File: config.mk
export PLATFORM = asap7
export DESIGN_NAME = fetch_unit
export DESIGN_NICKNAME = d
export VERILOG_FILES = /design/src/rtl/cpu_types_pkg.sv /design/src/rtl/npc_target.sv /design/src/rtl/fetch_unit.sv
export SDC_FILE = /design/constraint.sdc
export NUM_CORES = 1
export LEC_CHECK = 0
export ABC_AREA = 1
export BUFFER_PORTS_ARGS = -buffer_cell BUFx2_ASAP7_75t_R
export CORE_MARGIN = 0.5
export CORE_UTILIZATION = 50
export CORNER = TC
export DETAILED_ROUTE_END_ITERATION = 8
export GPL_TIMING_DRIVEN = 0
export PLACE_DENSITY_LB_ADDON = 0.08
export SLEW_MARGIN = 0
export SYNTH_ARGS = -nofsm -noshare
export SYNTH_HDL_FRONTEND = slang
export SYNTH_SLANG_ARGS = --single-unit
export TNS_END_PERCENT = 100
File: constraint.sdc
# times in ps, capacitances in fF
create_clock -name CLK -period 525 [get_ports CLK]
set_clock_uncertainty 5 [all_clocks]
set_input_delay 131.25 -clock CLK [delete_from_list [all_inputs] [get_ports CLK]]
set_output_delay 131.25 -clock CLK [all_outputs]
set_load 5 [all_outputs]
File: src/rtl/cpu_types_pkg.sv
// Shared CPU types: word type, pcselect encoding, fetch FSM states.
package cpu_types_pkg;

    typedef logic [31:0] word_t;

    typedef enum logic [2:0] {
        PC_NEXT = 3'd0,
        PC_JR   = 3'd1,
        PC_BR   = 3'd2,
        PC_J    = 3'd3
    } pcsel_t;

    typedef enum logic {
        RUN  = 1'b0,
        HALT = 1'b1
    } fetch_state_t;

    localparam word_t HALT_WORD = 32'hFFFF_FFFF;

    function automatic logic is_redirect_sel(input logic [2:0] sel);
        return (sel == PC_JR) || (sel == PC_BR) || (sel == PC_J);
    endfunction

endpackage

File: src/rtl/npc_target.sv
// Combinational redirect-target mux for JR, branch and jump redirects from EX.
module npc_target
    import cpu_types_pkg::*;
(
    input  logic [2:0]  i_sel,
    input  word_t       i_rs_data,
    input  logic [15:0] i_br_imm,
    input  word_t       i_ex_npc,
    input  logic [25:0] i_jump_index,
    output word_t       o_target
);

    word_t w_br_offset;

    assign w_br_offset = {{14{i_br_imm[15]}}, i_br_imm, 2'b00};

    // Select the redirect target for the current pcselect code
    always_comb begin
        o_target = 32'h0000_0000;
        case (i_sel)
            PC_JR:   o_target = {i_rs_data[31:2], 2'b00};
            PC_BR:   o_target = i_ex_npc + w_br_offset;
            PC_J:    o_target = {i_ex_npc[31:28], i_jump_index, 2'b00};
            default: o_target = 32'h0000_0000;
        endcase
    end

endmodule

File: src/rtl/fetch_unit.sv
// Instruction-fetch stage: owns the PC, reads imem, fills the IF/ID register
// and latches HALT once decode reports it.
module fetch_unit
    import cpu_types_pkg::*;
#(
    parameter word_t PC_INIT = 32'h0000_0000
)(
    input  logic        CLK,
    input  logic        RST,
    input  logic        ihit,
    input  logic [31:0] imemload,
    output logic        imemREN,
    output logic [31:0] imemaddr,
    input  logic        stall,
    input  logic        halt_in,
    input  logic        redirect_en,
    input  logic [2:0]  redirect_sel,
    input  logic [31:0] rs_data,
    input  logic [15:0] br_imm,
    input  logic [31:0] ex_npc,
    input  logic [25:0] jump_index,
    output logic [31:0] ifid_instr,
    output logic [31:0] ifid_npc,
    output logic        ifid_valid,
    output logic [31:0] pc,
    output logic        halted,
    output logic [31:0] fetch_count
);

    fetch_state_t r_state;
    fetch_state_t w_state_next;
    word_t        r_pc;
    word_t        r_ifid_instr;
    word_t        r_ifid_npc;
    logic         r_ifid_valid;
    word_t        r_fetch_count;
    word_t        w_target;
    word_t        w_pc_plus4;
    logic         w_take_redirect;
    logic         w_enter_halt;

    npc_target u_npc_target (
        .i_sel        (redirect_sel),
        .i_rs_data    (rs_data),
        .i_br_imm     (br_imm),
        .i_ex_npc     (ex_npc),
        .i_jump_index (jump_index),
        .o_target     (w_target)
    );

    assign w_take_redirect = redirect_en & is_redirect_sel(redirect_sel);
    assign w_pc_plus4      = r_pc + 32'd4;
    assign w_enter_halt    = (r_state == RUN) && (w_state_next == HALT);

    // FSM state register
    always_ff @(posedge CLK or posedge RST) begin
        if (RST) begin
            r_state <= RUN;
        end else begin
            r_state <= w_state_next;
        end
    end

    // Next state: a redirect flushes the younger HALT, so it blocks halting
    always_comb begin
        w_state_next = r_state;
        case (r_state)
            RUN: begin
                if (halt_in && r_ifid_valid && !w_take_redirect) begin
                    w_state_next = HALT;
                end else begin
                    w_state_next = RUN;
                end
            end
            HALT:    w_state_next = HALT;
            default: w_state_next = RUN;
        endcase
    end

    // PC, IF/ID and fetch counter; everything freezes once halted
    always_ff @(posedge CLK or posedge RST) begin
        if (RST) begin
            r_pc          <= PC_INIT;
            r_ifid_instr  <= 32'h0000_0000;
            r_ifid_npc    <= 32'h0000_0000;
            r_ifid_valid  <= 1'b0;
            r_fetch_count <= 32'h0000_0000;
        end else if (r_state == RUN) begin
            if (w_take_redirect) begin
                r_pc         <= w_target;
                r_ifid_instr <= 32'h0000_0000;
                r_ifid_npc   <= 32'h0000_0000;
                r_ifid_valid <= 1'b0;
            end else if (w_enter_halt || (!stall && !ihit)) begin
                r_ifid_instr <= 32'h0000_0000;
                r_ifid_npc   <= 32'h0000_0000;
                r_ifid_valid <= 1'b0;
            end else if (!stall) begin
                r_pc          <= w_pc_plus4;
                r_ifid_instr  <= imemload;
                r_ifid_npc    <= w_pc_plus4;
                r_ifid_valid  <= 1'b1;
                r_fetch_count <= r_fetch_count + 32'd1;
            end
        end
    end

    assign imemaddr    = r_pc;
    assign imemREN     = (r_state == RUN);
    assign pc          = r_pc;
    assign ifid_instr  = r_ifid_instr;
    assign ifid_npc    = r_ifid_npc;
    assign ifid_valid  = r_ifid_valid;
    assign halted      = (r_state == HALT);
    assign fetch_count = r_fetch_count;

endmodule

==> results of run 1 <==
## logic make-up after synthesis
family                   Yosys count
AND/OR/NAND/NOR                  353
AO/OA/AOI/OAI                    343
buffers and inverters            282
flip-flops                       130
XOR/XNOR                          81
adder cells (fa/ha/maj)            1
other                              1
## cell usage after synthesis (all sizes together)
cell / instances
INV: 206
DFFASRHQN: 130
NAND2: 110
NOR2: 108
OAI21: 105
BUF: 76
AOI21: 71
XOR2: 70
AO22: 52
AO21: 47
AND2: 40
AND3: 37
OA21: 27
AO221: 22
OR3: 17
XNOR2: 11
AND4: 10
OR2: 10
OAI22: 7
OR4: 7
NAND3: 6
NOR3: 6
AO32: 5
AOI22: 5
AND5: 1
AOI221: 1
FA: 1
OA211: 1
OR5: 1
TIEHI: 1
## metrics by stage
step | power, µW | instance area (µm²) | hold WS, ps
finish | 1661 | 188.8 | 49.25
global route | 1711 | 188.8 | 45.63
CTS | 1664 | 188.8 | 48.08
detailed placement | 1354 | 183.4 | 51.58
global placement | 1347 | 182.5 | 51.00
floorplan | 1118 | 156.5 | 49.10
## power by group through the flow
stage	clock, µW	sequential (µW)	combinational [µW]
6_report	313	445	903
4_1_cts	314	446	904
2_1_floorplan	0	445	674
3_5_place_dp	0	451	902
5_1_grt	323	451	936
3_3_place_gp	0	452	895
## area by class of cell
type | instances | area, µm²
Fill cell | 1742 | 109.8
Multi-Input combinational cell | 778 | 86.28
Sequential cell | 130 | 49.28
Timing Repair Buffer | 308 | 23.18
Inverter | 206 | 9.156
Buffer | 76 | 6.109
Tie cell | 130 | 5.686
Clock buffer | 23 | 4.564
Tap cell | 128 | 3.732
Clock inverter | 8 | 0.7727
## sequential cells by signal (all words and copies together), names as in the netlist
signal       cells
fetch_count     32
ifid_instr      32
ifid_npc        32
imemaddr        32
halted           1
ifid_valid       1
## worst max-delay path: cells and delay by family (launching register included)
| family | cells | cell delay [ps] |
|---|---|---|
| buffers and inverters | 3 | 82 |
| flip-flops | 1 | 81 |
## per-layer routing
layer | GRT usage | up-vias
M2 | 0.2957 | 6523
M6 | 0 | 0
M3 | 0.2746 | 755
M7 | 0 | -
M4 | 0.02550 | 191
M5 | 0.03259 | 0
M1 | - | 4651
## worst min path at each step
stage	to	slack, ps
floorplan	ifid_npc[21]$_DFFE_PP0P_	49
global placement	fetch_count[31]$_DFFE_PP0P_	51
finish	ifid_instr[2]$_DFFE_PP0P_	49
global route	ifid_instr[0]$_DFFE_PP0P_	46
detailed placement	ifid_npc[21]$_DFFE_PP0P_	52
CTS	ifid_instr[2]$_DFFE_PP0P_	48
==> flow_metrics.env, run 1 <==
export IMPL_synthSimpleGateAreaFrac=0.2145
export IMPL_cts_root_buf="BUFx4"
export IMPL_cts_tree="built"
export IMPL_critPathMaxFanout=5
export IMPL_start_util=0.5051
export IMPL_grt_usage=0.1292
export IMPL_slew_viol_final=0
export IMPL_start_kind="flip-flop"
export IMPL_syn_area_per_cell_um2=0.1266
export IMPL_ir_drop_mv=2.509
export IMPL_die_h_um=18.37
export IMPL_synth_top_cell_by_area="DFFASRHQNx1"
export IMPL_antenna_left=0
export IMPL_cp_arrival_ps=249
export IMPL_cp_required_ps=389
export IMPL_outcome="finished clean"
export IMPL_setup_tns_ps=0
export IMPL_holdBufCountCts=0
export IMPL_ys_seq_area_frac=0.3267
export IMPL_slowest_delay_ps=81
export IMPL_pwr_share_comb=0.544
export IMPL_cp_cell_sequence="INVx1 -> BUFx2 -> BUFx2"
export IMPL_grt_max_degree=61
export IMPL_rrSetupSlack_ps=164
export IMPL_maxSlewHeadroom=0.6949
export IMPL_dp_cells=1756
export IMPL_rows=64
export IMPL_worst_slack_ps=140.2
export IMPL_synth_comb_area_leader="compound AO/OA/AOI/OAI gates"
export IMPL_dp_hpwl_mm=3.022
export IMPL_top_layer_used="M5"
export IMPL_die_w_um=18.37
export IMPL_cts_setup_buffers=0
export IMPL_drt_total_wl_mm=3.580
export IMPL_crit_slowest_cell="DFFASRHQNx1"
export IMPL_drive_above_1_share=0.3791
export IMPL_final_util=0.6322
export IMPL_worstSkewPairLatency_ps=85
export IMPL_ios=310
export IMPL_max_freq_mhz=2599
export IMPL_portBuffers=306
export IMPL_r2r_end="imemaddr[30]$_DFFE_PP0P_"
export IMPL_p_leak_uw=0.1433
export IMPL_clkPwrFrac=0.188
export IMPL_vias_per_cell=6.782
export IMPL_grt_pass1_vias=11020
export IMPL_diodes=0
export IMPL_reg2reg_from="imemaddr[2]$_DFFE_PP0P_"
export IMPL_final_common_cell="BUFx2"
export IMPL_synth_area_um2=150.8
export IMPL_finalHoldViolCount=0
export IMPL_cp_end_kind="primary output"
export IMPL_min_period_over_period=0.7329
export IMPL_htreeDepth=4
export IMPL_swShare=0.4506
export IMPL_final_cell_mix="365 x BUFx2, 199 x INVx1, 130 x DFFASRHQNx1, 130 x TIEHIx1, 110 x NAND2x1"
export IMPL_post_cts_resized=0
export IMPL_firstDrtPassIters=4
export IMPL_wl_m2_mm=1.311
export IMPL_path_class="reg2out"
export IMPL_synth_top_area_frac=0.3267
export IMPL_die_area_um2=337.4
export IMPL_wl_m3_mm=1.838
export IMPL_cts_sink_count=130
export IMPL_grt_pass1_wl_mm=5.549
export IMPL_m4_length_um=301
export IMPL_cts_buffer_depth=2
export IMPL_intPower_uw=912.4
export IMPL_period_needed_ps=384.8
export IMPL_drc=0
export IMPL_gp_congestion=0.5800
export IMPL_worst_pin_slew_ps=97.63
export IMPL_ys_warn_count=1
export IMPL_clk_pin_slew_ps=15
export IMPL_syn2layout_area_growth_pct=25.15
export IMPL_reg2reg_depth=10
export IMPL_final_net_count=1795
export IMPL_numCtsBuffers=17
export IMPL_synth_compound_area_frac=0.2701
export IMPL_dpl_worst_slack_ps=67.71
export IMPL_drtIter0Drc=205
export IMPL_p_seq_frac=0.268
export IMPL_crit_end="pc[10]"
export IMPL_core_um2=298.6
export IMPL_cp_startpoint="imemaddr[10]$_DFFE_PP0P_"
export IMPL_routed_via_count=12120
export IMPL_stdcell_count=1787
export IMPL_syn_instance_count=1191
export IMPL_synth_xor_area_frac=0.08613
export IMPL_synth_seq_cells=130
export IMPL_cp_common_cell="BUFx2"
export IMPL_power_switching_uw=748.4
export IMPL_maxCapViolations=0
export IMPL_yosysUniqueCellTypes=38
export IMPL_wl_per_cell_um=2.003
export IMPL_setup_viol=0
export IMPL_powerDensity_nw_per_um2=8799
export IMPL_synth_fa_ha_area_frac=0.001353
export IMPL_grt_ovfl_total=0
export IMPL_grt_setup_unrepaired="false"
export IMPL_hp_class="in2async"
export IMPL_synth_area_leaders="DFFASRHQNx1 33%, OAI21x1 8.1%, XOR2x2 7.4%, NAND2x1 6.4%, NOR2x1 6.1%"
(Power assumes the default switching activity.)
==> run 2: changes to the inputs <==
--- a/config.mk
+++ b/config.mk
@@ -5,7 +5,7 @@
 export SDC_FILE = /design/constraint.sdc
 export NUM_CORES = 1
 export LEC_CHECK = 0
-export ABC_AREA = 1
+export ABC_AREA = 0
 export BUFFER_PORTS_ARGS = -buffer_cell BUFx2_ASAP7_75t_R
 export CORE_MARGIN = 0.5
 export CORE_UTILIZATION = 50
==> constraint.sdc (replaced) <==
# times in ps, capacitances in fF
create_clock -name CLK -period 390 [get_ports CLK]
set_clock_uncertainty 5 [all_clocks]
set_input_delay 97.5 -clock CLK [delete_from_list [all_inputs] [get_ports CLK]]
set_output_delay 97.5 -clock CLK [all_outputs]
set_load 5 [all_outputs]
==> flow_metrics.env, run 2 <==
export IMPL_ys_seq_area_frac=0.3602
export IMPL_p_leak_uw=0.1418
export IMPL_rows=61
export IMPL_holdBufCountCts=0
export IMPL_maxSlewHeadroom=0.6513
export IMPL_cts_buffer_depth=2
export IMPL_grt_busiest_layer="M2"
export IMPL_maxCapViolations=0
export IMPL_m4_usage=0.03095
export IMPL_yosysUniqueCellTypes=41
export IMPL_syn2layout_area_growth_pct=29.65
export IMPL_routed_via_count=12110
export IMPL_ios=310
export IMPL_ir_drop_mv=4.636
export IMPL_nFillCells=1559
export IMPL_htreeDepth=4
export IMPL_rrSetupSlack_ps=-48
export IMPL_cp_required_ps=460
export IMPL_crit_end="imemaddr[31]$_DFFE_PP0P_"
export IMPL_powerDensity_nw_per_um2=5627
export IMPL_grt_pass1_wl_mm=5.481
export IMPL_worst_slack_ps=-47.78
export IMPL_synthSimpleGateAreaFrac=0.1625
export IMPL_syn_instance_count=1016
export IMPL_grt_ovfl_total=0
export IMPL_synth_area_leaders="DFFASRHQNx1 36%, XNOR2x2 6.4%, AO32x1 5.9%, INVx1 5.0%, BUFx2 5.0%"
export IMPL_core_um2=271.3
export IMPL_grt_setup_unrepaired="true"
export IMPL_synthFlopType="DFFASRHQNx1"
export IMPL_ys_top_cells_by_count="157 x INVx1, 130 x DFFASRHQNx1, 93 x BUFx2, 69 x AO32x1, 67 x AO21x1"
export IMPL_syn_area_per_cell_um2=0.1347
export IMPL_final_cell_mix="396 x BUFx2, 154 x INVx1, 130 x DFFASRHQNx1, 130 x TIEHIx1, 69 x AO32x1"
export IMPL_grtUsagem3=0.2925
export IMPL_dp_hpwl_mm=2.888
export IMPL_holdWs_ps=20.90
export IMPL_use_m2=0.3343
export IMPL_r2r_end="imemaddr[31]$_DFFE_PP0P_"
export IMPL_ys_warn_count=1
export IMPL_die_w_um=17.54
export IMPL_setup_viol=22
export IMPL_start_util=0.5044
export IMPL_start_kind="flip-flop"
export IMPL_synth_most_common_cell="INVx1"
export IMPL_vias_per_cell=7.405
export IMPL_cp_startpoint="imemaddr[5]$_DFFE_PP0P_"
export IMPL_antenna_left=0
export IMPL_cts_tree="built"
export IMPL_outcome="finished with violations"
export IMPL_path_class="reg2reg"
export IMPL_critPathMaxFanout=5
export IMPL_final_net_count=1651
export IMPL_grt_max_degree=59
export IMPL_diodes=0
export IMPL_ys_async_sr_fraction=1.000
export IMPL_reg2reg_from="imemaddr[5]$_DFFE_PP0P_"
export IMPL_finalHoldViolCount=0
export IMPL_gp_congestion=0.5638
export IMPL_final_common_cell="BUFx2"
export IMPL_drt_total_wl_mm=3.658
export IMPL_grt_pass1_vias=10630
export IMPL_final_util=0.6539
export IMPL_firstDrtPassIters=4
export IMPL_cp_end_kind="flip-flop"
export IMPL_synth_top_cell_by_area="DFFASRHQNx1"
export IMPL_portBuffers=300
export IMPL_synth_comb_area_leader="compound AO/OA/AOI/OAI gates"
export IMPL_die_area_um2=307.7
export IMPL_drtIter0Drc=370
export IMPL_cp_arrival_ps=508
export IMPL_synth_compound_area_frac=0.2684
export IMPL_violations="negative setup slack"
export IMPL_drive_above_1_share=0.4584
export IMPL_numCtsBuffers=17
export IMPL_synth_xor_area_frac=0.09964
export IMPL_hp_class="in2async"
export IMPL_synth_fa_ha_area_frac=0.005328
export IMPL_slew_viol_final=0
export IMPL_worstSkewPairLatency_ps=84
export IMPL_min_period_over_period=1.123
export IMPL_reg2reg_depth=9
export IMPL_synth_area_um2=136.8
export IMPL_grt_usage=0.1408
export IMPL_clk_pin_slew_ps=14
export IMPL_worst_pin_slew_ps=111.6
export IMPL_synth_seq_cells=130
export IMPL_period_needed_ps=437.8
export IMPL_cts_root_buf="BUFx4"
export IMPL_wl_per_cell_um=2.236
export IMPL_cts_sink_count=130
export IMPL_drc=0
export IMPL_max_freq_mhz=2284
export IMPL_die_h_um=17.54
export IMPL_synth_top_area_frac=0.3602
run 2: changes by cell type in the layout (fill, tap and decap cells not counted), moves of 45 or more:
| cell | previous run | this run |
|---|---|---|
| NOR2x1 | 105 | 20 |
| OAI21x1 | 105 | 21 |
| NAND2x1 | 110 | 32 |
| AO32x1 | 5 | 69 |
| AOI21x1 | 71 | 15 |
| INVx1 | 199 | 154 |
run 2: report_power, final:
| part | leakage (µW) | internal [µW] | switching, µW |
|---|---|---|---|
| clock | 0.00706 | 245 | 150 |
| sequential | 0.0207 | 284 | 14.1 |
| combinational | 0.114 | 137 | 168 |
run 2: cell type report:
| type | count | area (µm²) | area share |
|---|---|---|---|
| well taps | 122 | 3.558 | 0.02006 |
| flip-flops and latches | 130 | 49.28 | 0.2778 |
| clock inverters | 3 | 0.2333 | 0.001315 |
| plain buffers | 93 | 6.853 | 0.03863 |
| multi-input cells | 631 | 73.47 | 0.4142 |
| clock buffers | 27 | 4.739 | 0.02671 |
| inverters | 157 | 6.940 | 0.03913 |
| repair buffers | 343 | 26.62 | 0.1501 |
| tie cells | 130 | 5.686 | 0.03206 |
run 2: through the flow:
step                      setup TNS (ps)  power, µW  instances  cell area (µm²)  worst slack, ps
after floorplan                    -1162      521.8       1145            142.5           -94.19
after global placement             -1643      601.2       1567            167.9           -114.7
after detailed placement           -1736      605.1       1569            168.7           -117.2
after CTS                          -1101      998.1       1624            176.0           -74.96
after global routing              -696.3       1026       1636            177.4           -52.71
final                             -602.4      998.1       1636            177.4           -47.78
run 2: worst min path at each step:
stage	to	slack [ps]	cells after the start
global route	fetch_count[15]$_DFFE_PP0P_	19	2
detailed placement	ifid_npc[5]$_DFFE_PP0P_	52	1
global placement	ifid_npc[5]$_DFFE_PP0P_	52	1
CTS	fetch_count[15]$_DFFE_PP0P_	25	2
finish	fetch_count[15]$_DFFE_PP0P_	21	2
floorplan	ifid_npc[5]$_DFFE_PP0P_	50	1
run 2: cells by family after synthesis:
kind of cell | Yosys count
buffers and inverters | 254
AOI/OAI and AO/OA | 302
other | 1
DFF | 130
xor gates and xnor gates | 85
adders and majority gates | 5
and+or+nand+nor | 239
run 2: metal layers:
layer	up-vias	wire length, µm
M1	4435	-
M2	6523	1278
M3	973	1813
M4	183	437
M5	0	129
M6	0	0
M7	-	0
run 2: worst max-delay path, cell delays in order (launching register included):
cell	delay, ps
DFFASRHQNx1	62
OR5x1	59
OR4x1	48
OR4x2	51
OR5x1	51
BUFx6f	22
OR3x1	38
OR4x1	38
OA211x2	36
OA21x2	18
run 2: what timing repair did:
item | 4_1_cts | 5_1_grt
resized for setup | 3 | 10
pin swaps | 23 | 24
setup buffers | 25 | 16
endpoints found under the setup margin | 39 | 38
==> run 3: changes to the inputs <==
--- a/config.mk
+++ b/config.mk
@@ -13,8 +13,7 @@
 export DETAILED_ROUTE_END_ITERATION = 8
 export GPL_TIMING_DRIVEN = 0
 export PLACE_DENSITY_LB_ADDON = 0.08
-export SLEW_MARGIN = 0
 export SYNTH_ARGS = -nofsm -noshare
 export SYNTH_HDL_FRONTEND = slang
 export SYNTH_SLANG_ARGS = --single-unit
-export TNS_END_PERCENT = 100
+export TNS_END_PERCENT = 10
==> constraint.sdc (replaced) <==
# times in ps, capacitances in fF
create_clock -name CLK -period 390 [get_ports CLK]
set_clock_uncertainty 5 [all_clocks]
set_input_delay 97.5 -clock CLK [delete_from_list [all_inputs] [get_ports CLK]]
set_output_delay 97.5 -clock CLK [all_outputs]
set_load 0.5 [all_outputs]
==> flow_metrics.env, run 3 (synthesis gave the netlist of run 2 again) <==
export IMPL_outcome="finished with violations"
export IMPL_violations="negative setup slack"
export IMPL_crit_slowest_cell="DFFASRHQNx1"
export IMPL_slew_viol_final=0
export IMPL_clkPwrFrac=0.416
export IMPL_swShare=0.3348
export IMPL_path_class="reg2reg"
export IMPL_gp_congestion=0.5660
export IMPL_die_h_um=17.54
export IMPL_maxSlewHeadroom=0.6881
export IMPL_grt_setup_unrepaired="true"
export IMPL_powerDensity_nw_per_um2=5448
export IMPL_slowest_delay_ps=63
export IMPL_max_freq_mhz=2252
export IMPL_dp_hpwl_mm=2.873
export IMPL_ir_drop_mv=5.773
export IMPL_cp_cell_sequence="OR5x1 -> OR4x1 -> OR4x2 -> OR5x1 -> BUFx6f -> OR3x1 -> OR4x1 -> OA211x2 -> OA21x2"
export IMPL_p_leak_uw=0.1361
export IMPL_clk_pin_slew_ps=15
export IMPL_rows=61
export IMPL_hp_class="in2async"
export IMPL_drc=0
export IMPL_grt_pass1_wl_mm=5.361
export IMPL_cp_end_kind="flip-flop"
export IMPL_crit_buf_inv=1
export IMPL_cts_buffer_depth=2
export IMPL_finalPower_uw=954.6
export IMPL_die_area_um2=307.7
export IMPL_cts_tree="built"
export IMPL_drt_total_wl_mm=3.594
export IMPL_cts_sink_count=130
export IMPL_finalHoldViolCount=0
export IMPL_ios=310
export IMPL_period_needed_ps=444.0
export IMPL_antenna_left=0
export IMPL_syn2layout_area_growth_pct=28.06
export IMPL_worst_pin_slew_ps=99.82
export IMPL_power_switching_uw=319.6
export IMPL_htreeDepth=4
export IMPL_worst_slack_ps=-54.03
export IMPL_grt_ovfl_total=0
export IMPL_intPower_uw=634.9
export IMPL_maxCapViolations=0
export IMPL_grt_max_degree=50
export IMPL_cts_root_buf="BUFx4"
export IMPL_dpl_worst_slack_ps=-116.3
export IMPL_nFillCells=1576
export IMPL_start_kind="flip-flop"
export IMPL_holdWs_ps=25.55
export IMPL_worstSkewPairLatency_ps=85
export IMPL_routed_via_count=11830
export IMPL_portBuffers=300
export IMPL_final_common_cell="BUFx2"
export IMPL_grt_usage=0.1385
export IMPL_holdBufCountCts=0
export IMPL_setup_viol=27
export IMPL_critPathMaxFanout=6
export IMPL_rrSetupSlack_ps=-54
export IMPL_final_util=0.6459
export IMPL_numCtsBuffers=17
export IMPL_pwr_share_comb=0.272
export IMPL_wl_m2_mm=1.225
export IMPL_firstDrtPassIters=4
export IMPL_final_cell_mix="392 x BUFx2, 155 x INVx1, 130 x DFFASRHQNx1, 130 x TIEHIx1, 69 x AO32x1"
export IMPL_vias_per_cell=7.325
export IMPL_diodes=0
export IMPL_min_period_over_period=1.139
export IMPL_wl_per_cell_um=2.225
export IMPL_final_net_count=1628
export IMPL_wl_m3_mm=1.781
export IMPL_start_util=0.5044
export IMPL_m4_length_um=453
export IMPL_drtIter0Drc=341
export IMPL_post_dp_cell_area_um2=168.8
export IMPL_drive_above_1_share=0.4481
export IMPL_path_delay_family="simple AND/OR/NAND/NOR gates"
export IMPL_design_area_um2=175.2
export IMPL_grt_pass1_vias=10450
export IMPL_die_w_um=17.54
export IMPL_core_um2=271.3
export IMPL_p_seq_frac=0.312
export IMPL_cp_arrival_ps=516
export IMPL_cp_required_ps=462
-- run 3: changes by cell type in the layout (fill, tap and decap cells not counted), moves of 2 or more --
cell / previous run / this run
INVx6: 0 / 2
BUFx2: 396 / 392
INVx4: 2 / 4
BUFx6f: 8 / 2
NOR2x2: 2 / 0
INVx5: 0 / 4
BUFx3: 34 / 17
BUFx8: 5 / 1
NOR2x1: 20 / 22
-- run 3: through the flow --
| step | instances | TNS, ps |
|---|---|---|
| global route | 1615 | -853.6 |
| global placement | 1567 | -1932 |
| detailed placement | 1569 | -1970 |
| finish | 1615 | -667.8 |
| CTS | 1612 | -1267 |
| floorplan | 1145 | -861.0 |
-- run 3: power groups by stage --
stage | combinational (µW) | sequential, µW | clock, µW
5_1_grt | 272 | 299 | 411
2_1_floorplan | 177 | 303 | 0
6_report | 260 | 298 | 397
4_1_cts | 260 | 298 | 398
3_3_place_gp | 254 | 305 | 0
3_5_place_dp | 258 | 304 | 0
-- run 3: worst reg2reg max path, stage by stage (launching register included) --
cell	delay, ps
DFFASRHQNx1	63
OR5x1	57
OR4x1	47
OR4x2	58
OR5x1	54
BUFx6f	22
OR3x1	37
OR4x1	39
OA211x2	37
OA21x2	18
-- run 3: layout make-up --
type,count,area [µm²],share of cell area
Multi-Input combinational cell,631,73.34,0.4186
Sequential cell,130,49.28,0.2813
Timing Repair Buffer,319,24.23,0.1383
Buffer,94,6.998,0.03994
Inverter,157,6.926,0.03953
Tie cell,130,5.686,0.03245
Clock buffer,19,3.747,0.02139
Tap cell,122,3.558,0.02030
Clock inverter,13,1.443,0.008238
-- run 3: timing repair --
item / CTS / global route
cloned: 0 / 0
gates resized for setup: 3 / 0
setup buffers: 11 / 6
setup endpoints to repair: 40 / 38
pin swaps: 23 / 11
-- run 3: path summary, 6_finish.rpt --
kind                       depth (start not counted)               startpoint                          end
max in group asynchronous                          4                      RST     imemaddr[10]$_DFFE_PP0P_
min reg2reg                                        1  ifid_npc[5]$_DFFE_PP0P_      ifid_npc[5]$_DFFE_PP0P_
max reg2reg                                        9  imemaddr[6]$_DFFE_PP0P_     imemaddr[31]$_DFFE_PP0P_
min                                                2                      RST  fetch_count[22]$_DFFE_PP0P_
min in group CLK                                   2             imemload[31]   ifid_instr[31]$_DFFE_PP0P_
max                                                9  imemaddr[6]$_DFFE_PP0P_     imemaddr[31]$_DFFE_PP0P_
-- run 3: per-layer routing --
layer / up-vias / global-route usage / part of all wire
M5: 0 / 0.03460 / 0.037
M1: 4391 / - / -
M7: - / 0 / 0
M3: 925 / 0.2828 / 0.50
M2: 6332 / 0.3313 / 0.34
M6: 0 / 0 / 0
M4: 182 / 0.03031 / 0.13
